<file path="config.mk">
export PLATFORM = ihp-sg13g2
export DESIGN_NAME = phy_tx_stripe_mux
export DESIGN_NICKNAME = d
export VERILOG_FILES = /design/src/rtl/phy_tx_stripe_mux.sv
export SDC_FILE = /design/constraint.sdc
export NUM_CORES = 1
export LEC_CHECK = 0
export BUFFER_PORTS_ARGS = -buffer_cell sg13g2_buf_2
export CAP_MARGIN = 10
export CORE_MARGIN = 35
export CORE_UTILIZATION = 45
export CTS_BUF_LIST = sg13g2_buf_8
export DETAILED_ROUTE_END_ITERATION = 10
export GPL_ROUTABILITY_DRIVEN = 1
export SLEW_MARGIN = 20
export SYNTH_ARGS = -nofsm -noshare
export SYNTH_HDL_FRONTEND = slang
export SYNTH_SLANG_ARGS = --single-unit
</file>
<file path="constraint.sdc">
create_clock -name clk -period 1.6 [get_ports clk]
set_input_delay 0.08 -clock clk [delete_from_list [all_inputs] [get_ports clk]]
set_output_delay 0.08 -clock clk [all_outputs]
set_load 0.05 [all_outputs]
</file>
<file path="src/rtl/phy_tx_stripe_mux.sv">
`default_nettype none
// +----------------------------------------------------------------------------+
// | Module      : phy_tx_stripe_mux                                            |
// | Description : Per-lane FIFOs drained onto one stream in strict lane order. |
// |               Optional idle-symbol insertion: PHY_TX_IDLE_INSERT_EN.       |
// | Revision    : 1.0 - initial release                                        |
// +----------------------------------------------------------------------------+
module phy_tx_stripe_mux #(
  parameter int           LANES    = 4,
  parameter int           W        = 8,
  parameter int           DEPTH    = 4,
  parameter logic [W-1:0] IDLE_SYM = W'(8'hBC)
) (
  input  logic                     clk,
  input  logic                     reset,
  input  logic [LANES*W-1:0]       data_in,
  input  logic [LANES-1:0]         valid_in,
  input  logic                     ready_out,
  input  logic                     flush,
  output logic [W-1:0]             data_out,
  output logic                     valid_out,
  output logic                     idle_out,
  output logic [$clog2(LANES)-1:0] lane_ptr,
  output logic [LANES-1:0]         lane_full,
  output logic [LANES-1:0]         lane_empty,
  output logic                     overflow
);

  localparam int c_lw = $clog2(LANES);
  localparam int c_aw = $clog2(DEPTH);
  localparam int c_cw = c_aw + 1;

  logic [W-1:0]     r_mem [LANES][DEPTH];
  logic [c_aw-1:0]  r_wp  [LANES];
  logic [c_aw-1:0]  r_rp  [LANES];
  logic [c_cw-1:0]  r_cnt [LANES];
  logic [c_lw-1:0]  r_lane_ptr;
  logic [W-1:0]     r_data_out;
  logic             r_valid_out;
  logic             r_overflow;
  logic             w_pop;
  logic [LANES-1:0] w_lane_pop;
  logic [LANES-1:0] w_push;
  logic [LANES-1:0] w_drop;
  logic [W-1:0]     w_head;

  for (genvar gi = 0; gi < LANES; gi++) begin : g_status
    assign lane_full[gi]  = (r_cnt[gi] == c_cw'(DEPTH));
    assign lane_empty[gi] = (r_cnt[gi] == '0);
  end

  // A stall on an empty lane never skips ahead, keeping stripe order strict.
  assign w_pop  = ready_out && !lane_empty[r_lane_ptr];
  assign w_head = r_mem[r_lane_ptr][r_rp[r_lane_ptr]];

  always_comb begin
    w_lane_pop = '0;
    w_push     = '0;
    w_drop     = '0;
    for (int i = 0; i < LANES; i++) begin
      w_lane_pop[i] = w_pop && (r_lane_ptr == c_lw'(i));
      w_push[i]     = valid_in[i] && (!lane_full[i] || w_lane_pop[i]);
      w_drop[i]     = valid_in[i] && !w_push[i];
    end
  end

  always_ff @(posedge clk or negedge reset) begin
    if (!reset) begin
      for (int i = 0; i < LANES; i++) begin
        r_cnt[i] <= '0;
        r_wp[i]  <= '0;
        r_rp[i]  <= '0;
      end
      r_lane_ptr <= '0;
      r_overflow <= 1'b0;
    end else if (flush) begin
      for (int i = 0; i < LANES; i++) begin
        r_cnt[i] <= '0;
        r_wp[i]  <= '0;
        r_rp[i]  <= '0;
      end
      r_lane_ptr <= '0;
      r_overflow <= 1'b0;
    end else begin
      for (int i = 0; i < LANES; i++) begin
        if (w_push[i])     r_wp[i] <= r_wp[i] + c_aw'(1);
        if (w_lane_pop[i]) r_rp[i] <= r_rp[i] + c_aw'(1);
        case ({w_push[i], w_lane_pop[i]})
          2'b10:   r_cnt[i] <= r_cnt[i] + c_cw'(1);
          2'b01:   r_cnt[i] <= r_cnt[i] - c_cw'(1);
          default: r_cnt[i] <= r_cnt[i];
        endcase
      end
      if (w_pop)
        r_lane_ptr <= (r_lane_ptr == c_lw'(LANES - 1)) ? '0 : r_lane_ptr + c_lw'(1);
      if (|w_drop)
        r_overflow <= 1'b1;
    end
  end

  always_ff @(posedge clk) begin
    for (int i = 0; i < LANES; i++) begin
      if (!flush && w_push[i]) r_mem[i][r_wp[i]] <= data_in[i*W +: W];
    end
  end

  always_ff @(posedge clk or negedge reset) begin
    if (!reset) begin
      r_data_out  <= '0;
      r_valid_out <= 1'b0;
    end else if (flush) begin
      r_valid_out <= 1'b0;
    end else if (w_pop) begin
      r_data_out  <= w_head;
      r_valid_out <= 1'b1;
    end else begin
      r_valid_out <= 1'b0;
`ifdef PHY_TX_IDLE_INSERT_EN
      if (ready_out) r_data_out <= IDLE_SYM;
`endif
    end
  end

`ifdef PHY_TX_IDLE_INSERT_EN
  logic r_idle_out;

  always_ff @(posedge clk or negedge reset) begin
    if (!reset) r_idle_out <= 1'b0;
    else        r_idle_out <= !flush && ready_out && !w_pop;
  end

  assign idle_out = r_idle_out;
`else
  // Idle symbol only matters when insertion is compiled in.
  logic w_unused_idle_sym;
  assign w_unused_idle_sym = ^IDLE_SYM;
  assign idle_out          = 1'b0;
`endif

  assign data_out  = r_data_out;
  assign valid_out = r_valid_out;
  assign lane_ptr  = r_lane_ptr;
  assign overflow  = r_overflow;

endmodule
`default_nettype wire

</file>
<file path="ihp-sg13g2_excerpts/config.mk">
# Some lines of ihp-sg13g2/config.mk
# The design's config.mk overrides what is set with ?=.
export DONT_USE_CELLS += \
sg13g2_lgcp_1 \
sg13g2_sighold \
sg13g2_slgcp_1 \
sg13g2_dfrbp_2
export IO_PLACER_V ?= Metal2
export IO_PLACER_H ?= Metal3
export MIN_ROUTING_LAYER    ?= Metal2
export MAX_ROUTING_LAYER    ?= Metal5
</file>
<file path="ihp-sg13g2_excerpts/tech.lef">
# Some lines of ihp-sg13g2/lef/sg13g2_tech.lef
LAYER Metal1
  TYPE ROUTING ;
  DIRECTION HORIZONTAL ;
  PITCH 0.42 ;
  WIDTH 0.16 ;
END Metal1
LAYER Metal2
  TYPE ROUTING ;
  DIRECTION VERTICAL ;
  PITCH 0.48 ;
  WIDTH 0.20 ;
END Metal2
LAYER Metal3
  TYPE ROUTING ;
  DIRECTION HORIZONTAL ;
  PITCH 0.42 ;
  WIDTH 0.20 ;
END Metal3
LAYER Metal4
  TYPE ROUTING ;
  DIRECTION VERTICAL ;
  PITCH 0.48 ;
  WIDTH 0.20 ;
END Metal4
LAYER Metal5
  TYPE ROUTING ;
  DIRECTION HORIZONTAL ;
  PITCH 0.42 ;
  WIDTH 0.20 ;
END Metal5
# Some lines of ihp-sg13g2/lef/sg13g2_stdcell.lef
SITE CoreSite
  CLASS CORE ;
  SIZE 0.48 BY 3.78 ;
END CoreSite
</file>
<file path="ihp-sg13g2_excerpts/setRC.tcl">
# Some lines of ihp-sg13g2/setRC.tcl
# kohm/um and pF/um, for estimates until the routed wires are extracted.
set_layer_rc -layer Metal2 -resistance 2.53519E-03 -capacitance 1.69121E-04
set_layer_rc -layer Metal3 -resistance 1.54329E-03 -capacitance 1.82832E-04
set_layer_rc -layer Metal4 -resistance 6.31424E-04 -capacitance 1.66454E-04
set_layer_rc -layer Metal5 -resistance 6.84051E-04 -capacitance 8.57431E-05
set_wire_rc -signal -resistance 2.07259E-03 -capacitance 1.73072E-04
set_wire_rc -clock -resistance 2.48603E-03 -capacitance 1.44812E-04
</file>
<file path="ihp-sg13g2_excerpts/cells.lib">
/* Excerpt of the cell library that the flow read, with its values unchanged. It holds, for a
   selection of cell families, the type with the most instances after synthesis. It also covers part
   of the worst setup path after synthesis. Delay tables are given for some arcs of that path, cut
   to the rows and columns near its slews and loads. Where several tables fit an arc's edges, the
   slowest sets its delay; tables that set no delay on this path are left out. Everything else is
   left out. */
/* ihp-sg13g2/lib/sg13g2_stdcell_typ_1p20V_25C.lib */
library (sg13g2_stdcell_typ_1p20V_25C) {
  delay_model : table_lookup;
  capacitive_load_unit (1,pf);
  leakage_power_unit : "1pW";
  time_unit : "1ns";
  voltage_unit : "1V";
  nom_temperature : 25;
  nom_voltage : 1.2;
  operating_conditions (sg13g2_stdcell_typ_1p20V_25C) {
    process : 1;
    temperature : 25;
    voltage : 1.2;
  }
  lu_table_template (TIMING_DELAY_7x7ds1) {
    variable_1 : input_net_transition;
    variable_2 : total_output_net_capacitance;
  }
  cell (sg13g2_a21oi_1) {
    area : 9.072;
    pin (Y) {
      direction : "output";
      function : "!((A1*A2)+B1)";
      timing () {
        related_pin : "A2";
        timing_sense : negative_unate;
        timing_type : combinational;
        cell_fall (TIMING_DELAY_7x7ds1) {
          index_1 ("0.0186, 0.0966");
          index_2 ("0.001, 0.0234");
          values ( \
            "0.0437264, 0.138243", \
            "0.0725252, 0.175583" \
          );
        }
      }
    }
    pin (A1) {
      direction : "input";
      capacitance : 0.00301392;
    }
    pin (A2) {
      direction : "input";
      capacitance : 0.00304949;
    }
    pin (B1) {
      direction : "input";
      capacitance : 0.00287829;
    }
  }
  cell (sg13g2_buf_4) {
    area : 14.5152;
    pin (X) {
      direction : "output";
      function : "A";
      timing () {
        related_pin : "A";
        timing_sense : positive_unate;
        timing_type : combinational;
        cell_fall (TIMING_DELAY_7x7ds1) {
          index_1 ("0.0186, 0.0966, 0.174");
          index_2 ("0.001, 0.0936");
          values ( \
            "0.0624446, 0.126646", \
            "0.0998451, 0.165055", \
            "0.124525, 0.191821" \
          );
        }
      }
    }
    pin (A) {
      direction : "input";
      capacitance : 0.00370215;
    }
  }
  cell (sg13g2_dfrbpq_1) {
    area : 48.9888;
    cell_leakage_power : 510.516;
    pin (Q) {
      direction : "output";
      function : "IQ";
      timing () {
        related_pin : "CLK";
        timing_sense : non_unate;
        timing_type : rising_edge;
        cell_fall (TIMING_DELAY_7x7ds1) {
          index_1 ("0.0186, 0.0966");
          index_2 ("0.001, 0.0234");
          values ( \
            "0.154285, 0.209118", \
            "0.191894, 0.246853" \
          );
        }
      }
    }
    pin (CLK) {
      direction : "input";
      capacitance : 0.00276968;
    }
    pin (D) {
      direction : "input";
      capacitance : 0.00141962;
    }
    pin (RESET_B) {
      direction : "input";
      capacitance : 0.00508666;
    }
    ff (IQ,IQN) {
      clear : "RESET_B'";
      clocked_on : "CLK";
      next_state : "D";
    }
  }
  cell (sg13g2_mux2_1) {
    area : 18.144;
    cell_leakage_power : 246.339;
    pin (X) {
      direction : "output";
      function : "(!S*A0)+(S*A1)";
      timing () {
        related_pin : "S";
        timing_sense : negative_unate;
        timing_type : combinational;
        when : "(A0 * !A1)";
        cell_rise (TIMING_DELAY_7x7ds1) {
          index_1 ("0.0186, 0.0966");
          index_2 ("0.001, 0.0234");
          values ( \
            "0.115562, 0.184804", \
            "0.148863, 0.218209" \
          );
        }
      }
    }
    pin (A0) {
      direction : "input";
      capacitance : 0.00278055;
    }
    pin (A1) {
      direction : "input";
      capacitance : 0.00288461;
    }
    pin (S) {
      direction : "input";
      capacitance : 0.00505031;
    }
  }
  cell (sg13g2_nor2_1) {
    area : 7.2576;
    cell_leakage_power : 82.9235;
    pin (Y) {
      direction : "output";
      function : "!(A+B)";
      timing () {
        related_pin : "B";
        timing_sense : negative_unate;
        timing_type : combinational;
        cell_rise (TIMING_DELAY_7x7ds1) {
          index_1 ("0.0966, 0.174, 0.3294, 0.6408");
          index_2 ("0.001, 0.0234, 0.039");
          values ( \
            "0.0583183, 0.203188, 0.293381", \
            "0.0706742, 0.236449, 0.327929", \
            "0.0875366, 0.294866, 0.395804", \
            "0.110238, 0.382659, 0.507416" \
          );
        }
      }
    }
    pin (A) {
      direction : "input";
      capacitance : 0.00304068;
    }
    pin (B) {
      direction : "input";
      capacitance : 0.00291906;
    }
  }
}
</file>
### After elaboration in Yosys (flattened, before gate mapping)

Memories as Yosys holds them, arrays and structs flattened.
Index checks and enable logic that the tools add are counted.

| word-level totals | value |
|---|---|
| bits in registers | 40 |
| RAM bits | 128 |
| input port bits | 40 |
| output and inout bits | 21 |
| word-level logic and storage cells | 169 |
| memories kept | 1 |

| cells by class | value |
|---|---|
| add/sub/neg operators | 17 |
| magnitude comparators | 11 |
| eq/ne operators | 15 |
| muxes and demuxes | 46 |
| bitwise operators | 7 |
| reductions and logical operators | 56 |

Memories:

| memory | depth | width | rd ports | clocked after Yosys merged registers in | wr ports | RTL line | source |
|---|---|---|---|---|---|---|---|
| r_mem | 4 | 32 | 1 | 0 | 4 | 33 | `logic [W-1:0] r_mem [LANES][DEPTH];` |

Operators by type and width:

| operator | count |
|---|---|
| 32-bit two-way mux | 4 |
| 8-bit demux with 2-bit select | 4 |
| 8-bit two-way mux | 8 |
| 2-bit two-way mux | 13 |
| 3-bit one-hot mux with 2 select lines | 4 |
| 1-bit logical AND | 21 |
| 2-bit nonzero test | 10 |
| 2-bit by 1-bit adder with 2-bit output (second input constant) | 9 |
| 3-bit greater-or-equal comparator (second input constant) | 6 |
| 2-bit inverter with 3-bit output | 6 |
| 8-bit binary-select mux with 2-bit select | 1 |
| 3-bit by 1-bit adder with 3-bit output (second input constant) | 4 |
| 2-bit equality test (second input constant) | 6 |
| 3-bit equality test (second input constant) | 4 |
| 3-bit logical NOT | 4 |
| 3-bit by 1-bit less-than comparator with 1-bit output (second input constant) | 4 |
| 12-bit two-way mux | 1 |
| 3-bit nonzero test | 4 |
| 3-bit by 1-bit subtractor with 3-bit output (second input constant) | 4 |
| 2-bit by 1-bit equality test with 1-bit output (second input constant) | 5 |
| 1-bit logical NOT | 10 |
| 1-bit two-way mux | 9 |
| 2-bit binary-select mux with 2-bit select | 1 |
| 1-bit logical OR | 4 |
| other kinds (6) | 6 |

### Depth between registers and ports, before layout

| logic depth | value |
|---|---|
| depth in word-level cells | 13 |
| gate-level depth with buffers | 8 |

### Worst setup path before layout

Ideal clock, no wire load.

| path | value |
|---|---|
| path type | register to register |
| start point | register r_cnt[3] (netlist name) |
| end point | register r_data_out[0] (netlist: data_out[0]) |
| setup time | 118 ps |
| arrival time | 1474 ps |
| slack | 7 ps |
| stages on the path, launching flop included | 8 |
| buffers on the path | 2 |
| period minus slack after synthesis | 1593 ps |
| path through | dfrbpq_1 buf_8 nor3_1 nor2_1 nor2_1 a21oi_1 buf_4 mux2_1 |

| between the ends | value |
|---|---|
| cells in the longest elaborated chain, start to end | 6 |

RTL lines:

| element | RTL line | source |
|---|---|---|
| start, declared | 36 | `logic [c_cw-1:0] r_cnt [LANES];` |
| start signal, assigned by index | 89 | `2'b10: r_cnt[i] <= r_cnt[i] + c_cw'(1);` |
| start signal, assigned by index | 90 | `2'b01: r_cnt[i] <= r_cnt[i] - c_cw'(1);` |
| start signal, assigned by index | 91 | `default: r_cnt[i] <= r_cnt[i];` |
| 3-bit logical NOT | 49 | `assign lane_empty[gi] = (r_cnt[gi] == '0);` |
| named net lane_empty[2] | 25 | `output logic [LANES-1:0] lane_empty,` |
| 1-bit binary-select mux with 2-bit select | 53 | `assign w_pop = ready_out && !lane_empty[r_lane_ptr];` |
| 1-bit two-way mux (not written as such) | 53 |  |
| 1-bit logical NOT | 53 |  |
| 1-bit logical AND | 53 |  |
| 2-bit AND reduction (no line) | -- |  |
| end signal, assigned | 114 | `r_data_out <= w_head;` |
| end, declared | 38 | `logic [W-1:0] r_data_out;` |

The timed path passes the listed nets, and every way through them passes these cells. The select of a mux whose other input is x is not followed.
A chain may end at the register's enable or synchronous reset.

### Worst setup path in the final report

| path | value |
|---|---|
| start point | register r_lane_ptr[1] (netlist: lane_ptr[1]) |
| end point | register r_data_out[5] (netlist: data_out[5]) |

| between the ends | value |
|---|---|
| cells in the longest elaborated chain, start to end | 8 |
| elaborated cells between the ends (all ways) | 14 |
| those cells by class | mux (8); bitwise (2); reduce/logical (3); memory (1) |

RTL lines:

| element | RTL line | source |
|---|---|---|
| start, declared | 37 | `logic [c_lw-1:0] r_lane_ptr;` |
| start signal, assigned | 95 | `r_lane_ptr <= (r_lane_ptr == c_lw'(LANES - 1)) ? '0 : r_lane_ptr + c_lw'(1);` |
| 2-bit inverter with 3-bit output (not written as such) | 54 | `assign w_head = r_mem[r_lane_ptr][r_rp[r_lane_ptr]];` |
| 2-bit binary-select mux with 2-bit select | 54 |  |
| 2-bit two-way mux (not written as such) (2 in a row) | 54 |  |
| 2-bit inverter with 3-bit output (not written as such) | 54 |  |
| 8-bit binary-select mux with 2-bit select | 54 |  |
| 8-bit two-way mux (not written as such) (2 in a row) | 54 |  |

Parallel ways exist; a longest one is shown, timed or not. The select of a mux whose other input is x is not followed.

### Cells and area after synthesis, for the excerpt's cell types

Instances and area:

| library cell | count | area (sq um) |
|---|---|---|
| dfrbpq_1 | 168 | 8230.1 |
| mux2_1 | 139 | 2522.0 |
| nor2_1 | 37 | 268.5 |
| buf_4 | 10 | 145.2 |
| a21oi_1 | 10 | 90.7 |
| types not in the excerpt (33) | 210 | 3414.6 |
| all cells | 574 | 14671.2 |

### Cell delays on the worst setup path before layout

Ideal clock, no wire load.

| start of the path | value |
|---|---|
| path type | register to register |
| clock arrival at the launching flip-flop | 0.0000 ns |

Arc by arc:

| library cell | arc | transitions | input transition (ns) | load capacitance (pF) | arc delay (ns) |
|---|---|---|---|---|---|
| dfrbpq_1 | CLK -> Q | rise -> fall | 0.0000 | 0.0084 | 0.1635 |
| buf_8 | A -> X | fall -> fall | 0.0358 | 0.0198 | 0.0779 |
| nor3_1 | A -> Y | fall -> rise | 0.0236 | 0.0560 | 0.5625 |
| nor2_1 | A -> Y | rise -> fall | 0.7162 | 0.0158 | 0.2407 |
| nor2_1 | B -> Y | fall -> rise | 0.1824 | 0.0061 | 0.1097 |
| a21oi_1 | A2 -> Y | rise -> fall | 0.0950 | 0.0036 | 0.0836 |
| buf_4 | A -> X | fall -> fall | 0.0541 | 0.0415 | 0.1077 |
| mux2_1 | S -> X | fall -> rise | 0.0467 | 0.0014 | 0.1288 |

| at the end point | value |
|---|---|
| arrival time | 1.4744 ns |
| required time | 1.4817 ns |
| slack | 0.0074 ns |

==> out/results.tsv <==
stage	metric	value	unit
clocking	cts.sinks	168	
critical_path	critPathLaunchType	register	
global_route	grtUsageTotal	6.37	%
pwr	p_sw	2.62	mW
clocking	clk_latency	310	ps
synth	ys_seq_area_share	56.1	%
clocking	ctsHoldBuffers	32	
clocking	cts_setup_buffers	0	
route	viasPerCell	6.08	
hold_path	hp-class	in -> reg	
pwr	p_leak	1020	nW
global_route	grt_pass1_vias	5599	
finish	final_core_util	55.4	%
place	preCtsSetupSlack	125	ps
synth	synthSimpleGateAreaFrac	7.38	%
timing	timing_hold_violations_final	0	
global_route	grt_max_degree	17	
floorplan	nWellTaps	0	
global_route	grt_pass1_wl	44.0	mm
timing	slew_violations	0	
place	dpl_cell_area	16000	sq um
critical_path	cp_max_fo	8	
synth	synth.cell_area	14700	sq um
finish	multi_input_area	5790	sq um
floorplan	io_pins	61	
synth	synthFlopType	dfrbpq_1	
critical_path	rr_worst_depth	5	
pwr	pwr-share-clk	26.5	%
flow_run	maxCapViolations	0	
finish	fin_nets	893	
finish	area_delta_synth_final	21.0	%
global_route	grt-ovfl-total	0	
finish	layout-drive-gt1-share	16.5	%
clocking	cts-buffers-inserted	49	
finish	instances_no_fill	859	
synth	ys_seq_elements	168	
global_route	antenna_found_initial	0	
place	gp_congestion	0.498	
pwr	swShare	19.7	%
clocking	clock_path_buffers	3	
pwr	combPwrFrac	15.6	%
route	drc_errors	0	
timing	tightest_slew	363	ps
critical_path	critPathCaptureType	register	
route	vias	5220	
pwr	total_power	13.3	mW
timing	clock_skew	9.89	ps
finish	regArea	8230	sq um
outcome	outcome	finished, violations left	
synth	synth_comb_area_leader	multiplexers	
timing	finalSetupViolations	0	
synth	synth_top_cells_by_area	dfrbpq_1, mux2_1, mux4_1, nor2_1, xor2_1	
synth	synth-compound-area-share	1.83	%
critical_path	crit_required	1790	ps
timing	setup_tns	0	ps
clocking	cts_tree	done	
place	dp_hpwl	21.9	mm
synth	ys.warnings.count	1	
timing	drv_fanout	1	
floorplan	rows	47	
finish	antenna_cells	0	
finish	fill_cells	1639	
pwr	power_density	749	nW/um^2
synth	yosysTopAreaCellShare	56.1	%
route	wl_per_cell	35.1	um
timing	rsz0062_at_grt	no	
synth	avgSynthCellArea	25.6	sq um
place	place_inst	769	
synth	synth_cell_types	38	
critical_path	crit_arrival	1680	ps
synth	syn_inst	574	
floorplan	core-area	32100	sq um
timing	slew_headroom	85.5	%
clocking	cts-root-buf	buf_8	
timing	max_freq	0.668	GHz
place	numPortBuffers	59	
route	dr.pass1.iters	5	
timing	fin_crit_sh	93.5	%
clocking	ctsResizeCount	0	
clocking	path_clk_slew	30	ps
clocking	htree_levels	5	
critical_path	worst-setup-path-type	reg -> reg	
floorplan	start_util	45.8	%
synth	synth_xor_area_share	2.18	%
route	antenna_left	0	
outcome	failed_checks	max-fanout violations	
floorplan	die_w	251	um
synth	synth_mux_area_share	28.1	%
pwr	vdd_drop_max	5.13	mV
route	initialDrtViolationCount	272	
hold_path	hold_depth	2	
timing	final.min_clock_period	1500	ps
route	routed_wl	30.2	mm
finish	finish.instance_area	17800	sq um
synth	synthTopCellsByCount	dfrbpq_1, mux2_1, mux4_1	
pwr	p_int	10.7	mW
synth	synth_largest_area_cell	dfrbpq_1	
pwr	power_frac_seq	57.9	%
timing	layout_setup_ws	104	ps
floorplan	fp.dieH	251	um
synth	yosysMostFrequentCell	dfrbpq_1	
floorplan	dieArea	62800	sq um
timing	hold-worst-slack	21.4	ps
worst paths after layout:
kind                                    from      endpoint  slack, ps
worst max-delay path             lane_ptr[1]   data_out[5]        100
worst min-delay path             data_in[15]  r_mem[1][31]         20
worst max register to register   lane_ptr[1]   data_out[5]        100
worst min register to register  r_mem[0][17]  r_mem[0][17]        310
max in group asynchronous              reset   data_out[4]        680
min in group asynchronous              reset      r_cnt[8]        380
power groups by stage:
stage          Clock [mW]  Combinational, mW  Sequential, mW
2_1_floorplan           0               1.48            7.70
3_3_place_gp            0               1.98            7.72
3_5_place_dp            0               2.03            7.75
4_1_cts              3.55               2.09            7.71
5_1_grt              3.75               2.23            7.80
6_report             3.53               2.07            7.70
state kept, by name, indices dropped and copies added, names as in the netlist:
signal and count:
r_wp 8, data_out 8, valid_out 1, r_rp 8, r_cnt 12, lane_ptr 2, overflow 1, r_mem 128
worst max-delay path, stage by stage, from the launching register on:
cell	delay, ps
dfrbpq_1	220
buf_2	180
buf_1	340
mux4_1	320
mux4_1	200
mux2_1	110
per-layer routing:
metal / share of wire (%) / GRT usage [%] / vias up / wire [um]
Metal1: - / - / 2697 / -
Metal5: 0 / 0 / - / 0
Metal2: 54 / 15.8 / 2416 / 16300
Metal4: 1.7 / 0.0896 / 0 / 505
Metal3: 44 / 10.2 / 107 / 13300
layout make-up:
cell class	instances	area share, %
timing repair buffer	147	8.62
tie	129	5.27
clock buffer	49	6.51
inverter	12	0.368
multi-input combinational	346	32.6
sequential	168	46.4
clock inverter	8	0.245
placed cells by master, fill, tap and decap left out, types with 3 or more instances in the layout:
cell,Yosys,final
o21ai_1,8,8
dlygate4sd3_1,0,33
buf_2,14,82
nor4_2,3,3
nand4_1,11,11
buf_1,15,30
nor2_1,37,37
mux2_1,139,139
nand3_1,10,10
nand3b_1,4,4
inv_1,12,20
xnor2_1,9,9
mux4_1,42,42
and2_1,9,9
tiehi,1,128
buf_8,6,49
a21oi_1,10,10
nor4_1,5,5
dfrbpq_1,168,168
xor2_1,13,13
nor3_1,8,8
nand2_1,16,16
or2_1,3,3
kinds of logic after synthesis:
logic type	Yosys count
simple gates	117
mux	181
flops	168
buf+inv	58
other cells	2
compound gates	26
xor+xnor	22
(Power assumes the default switching activity.)
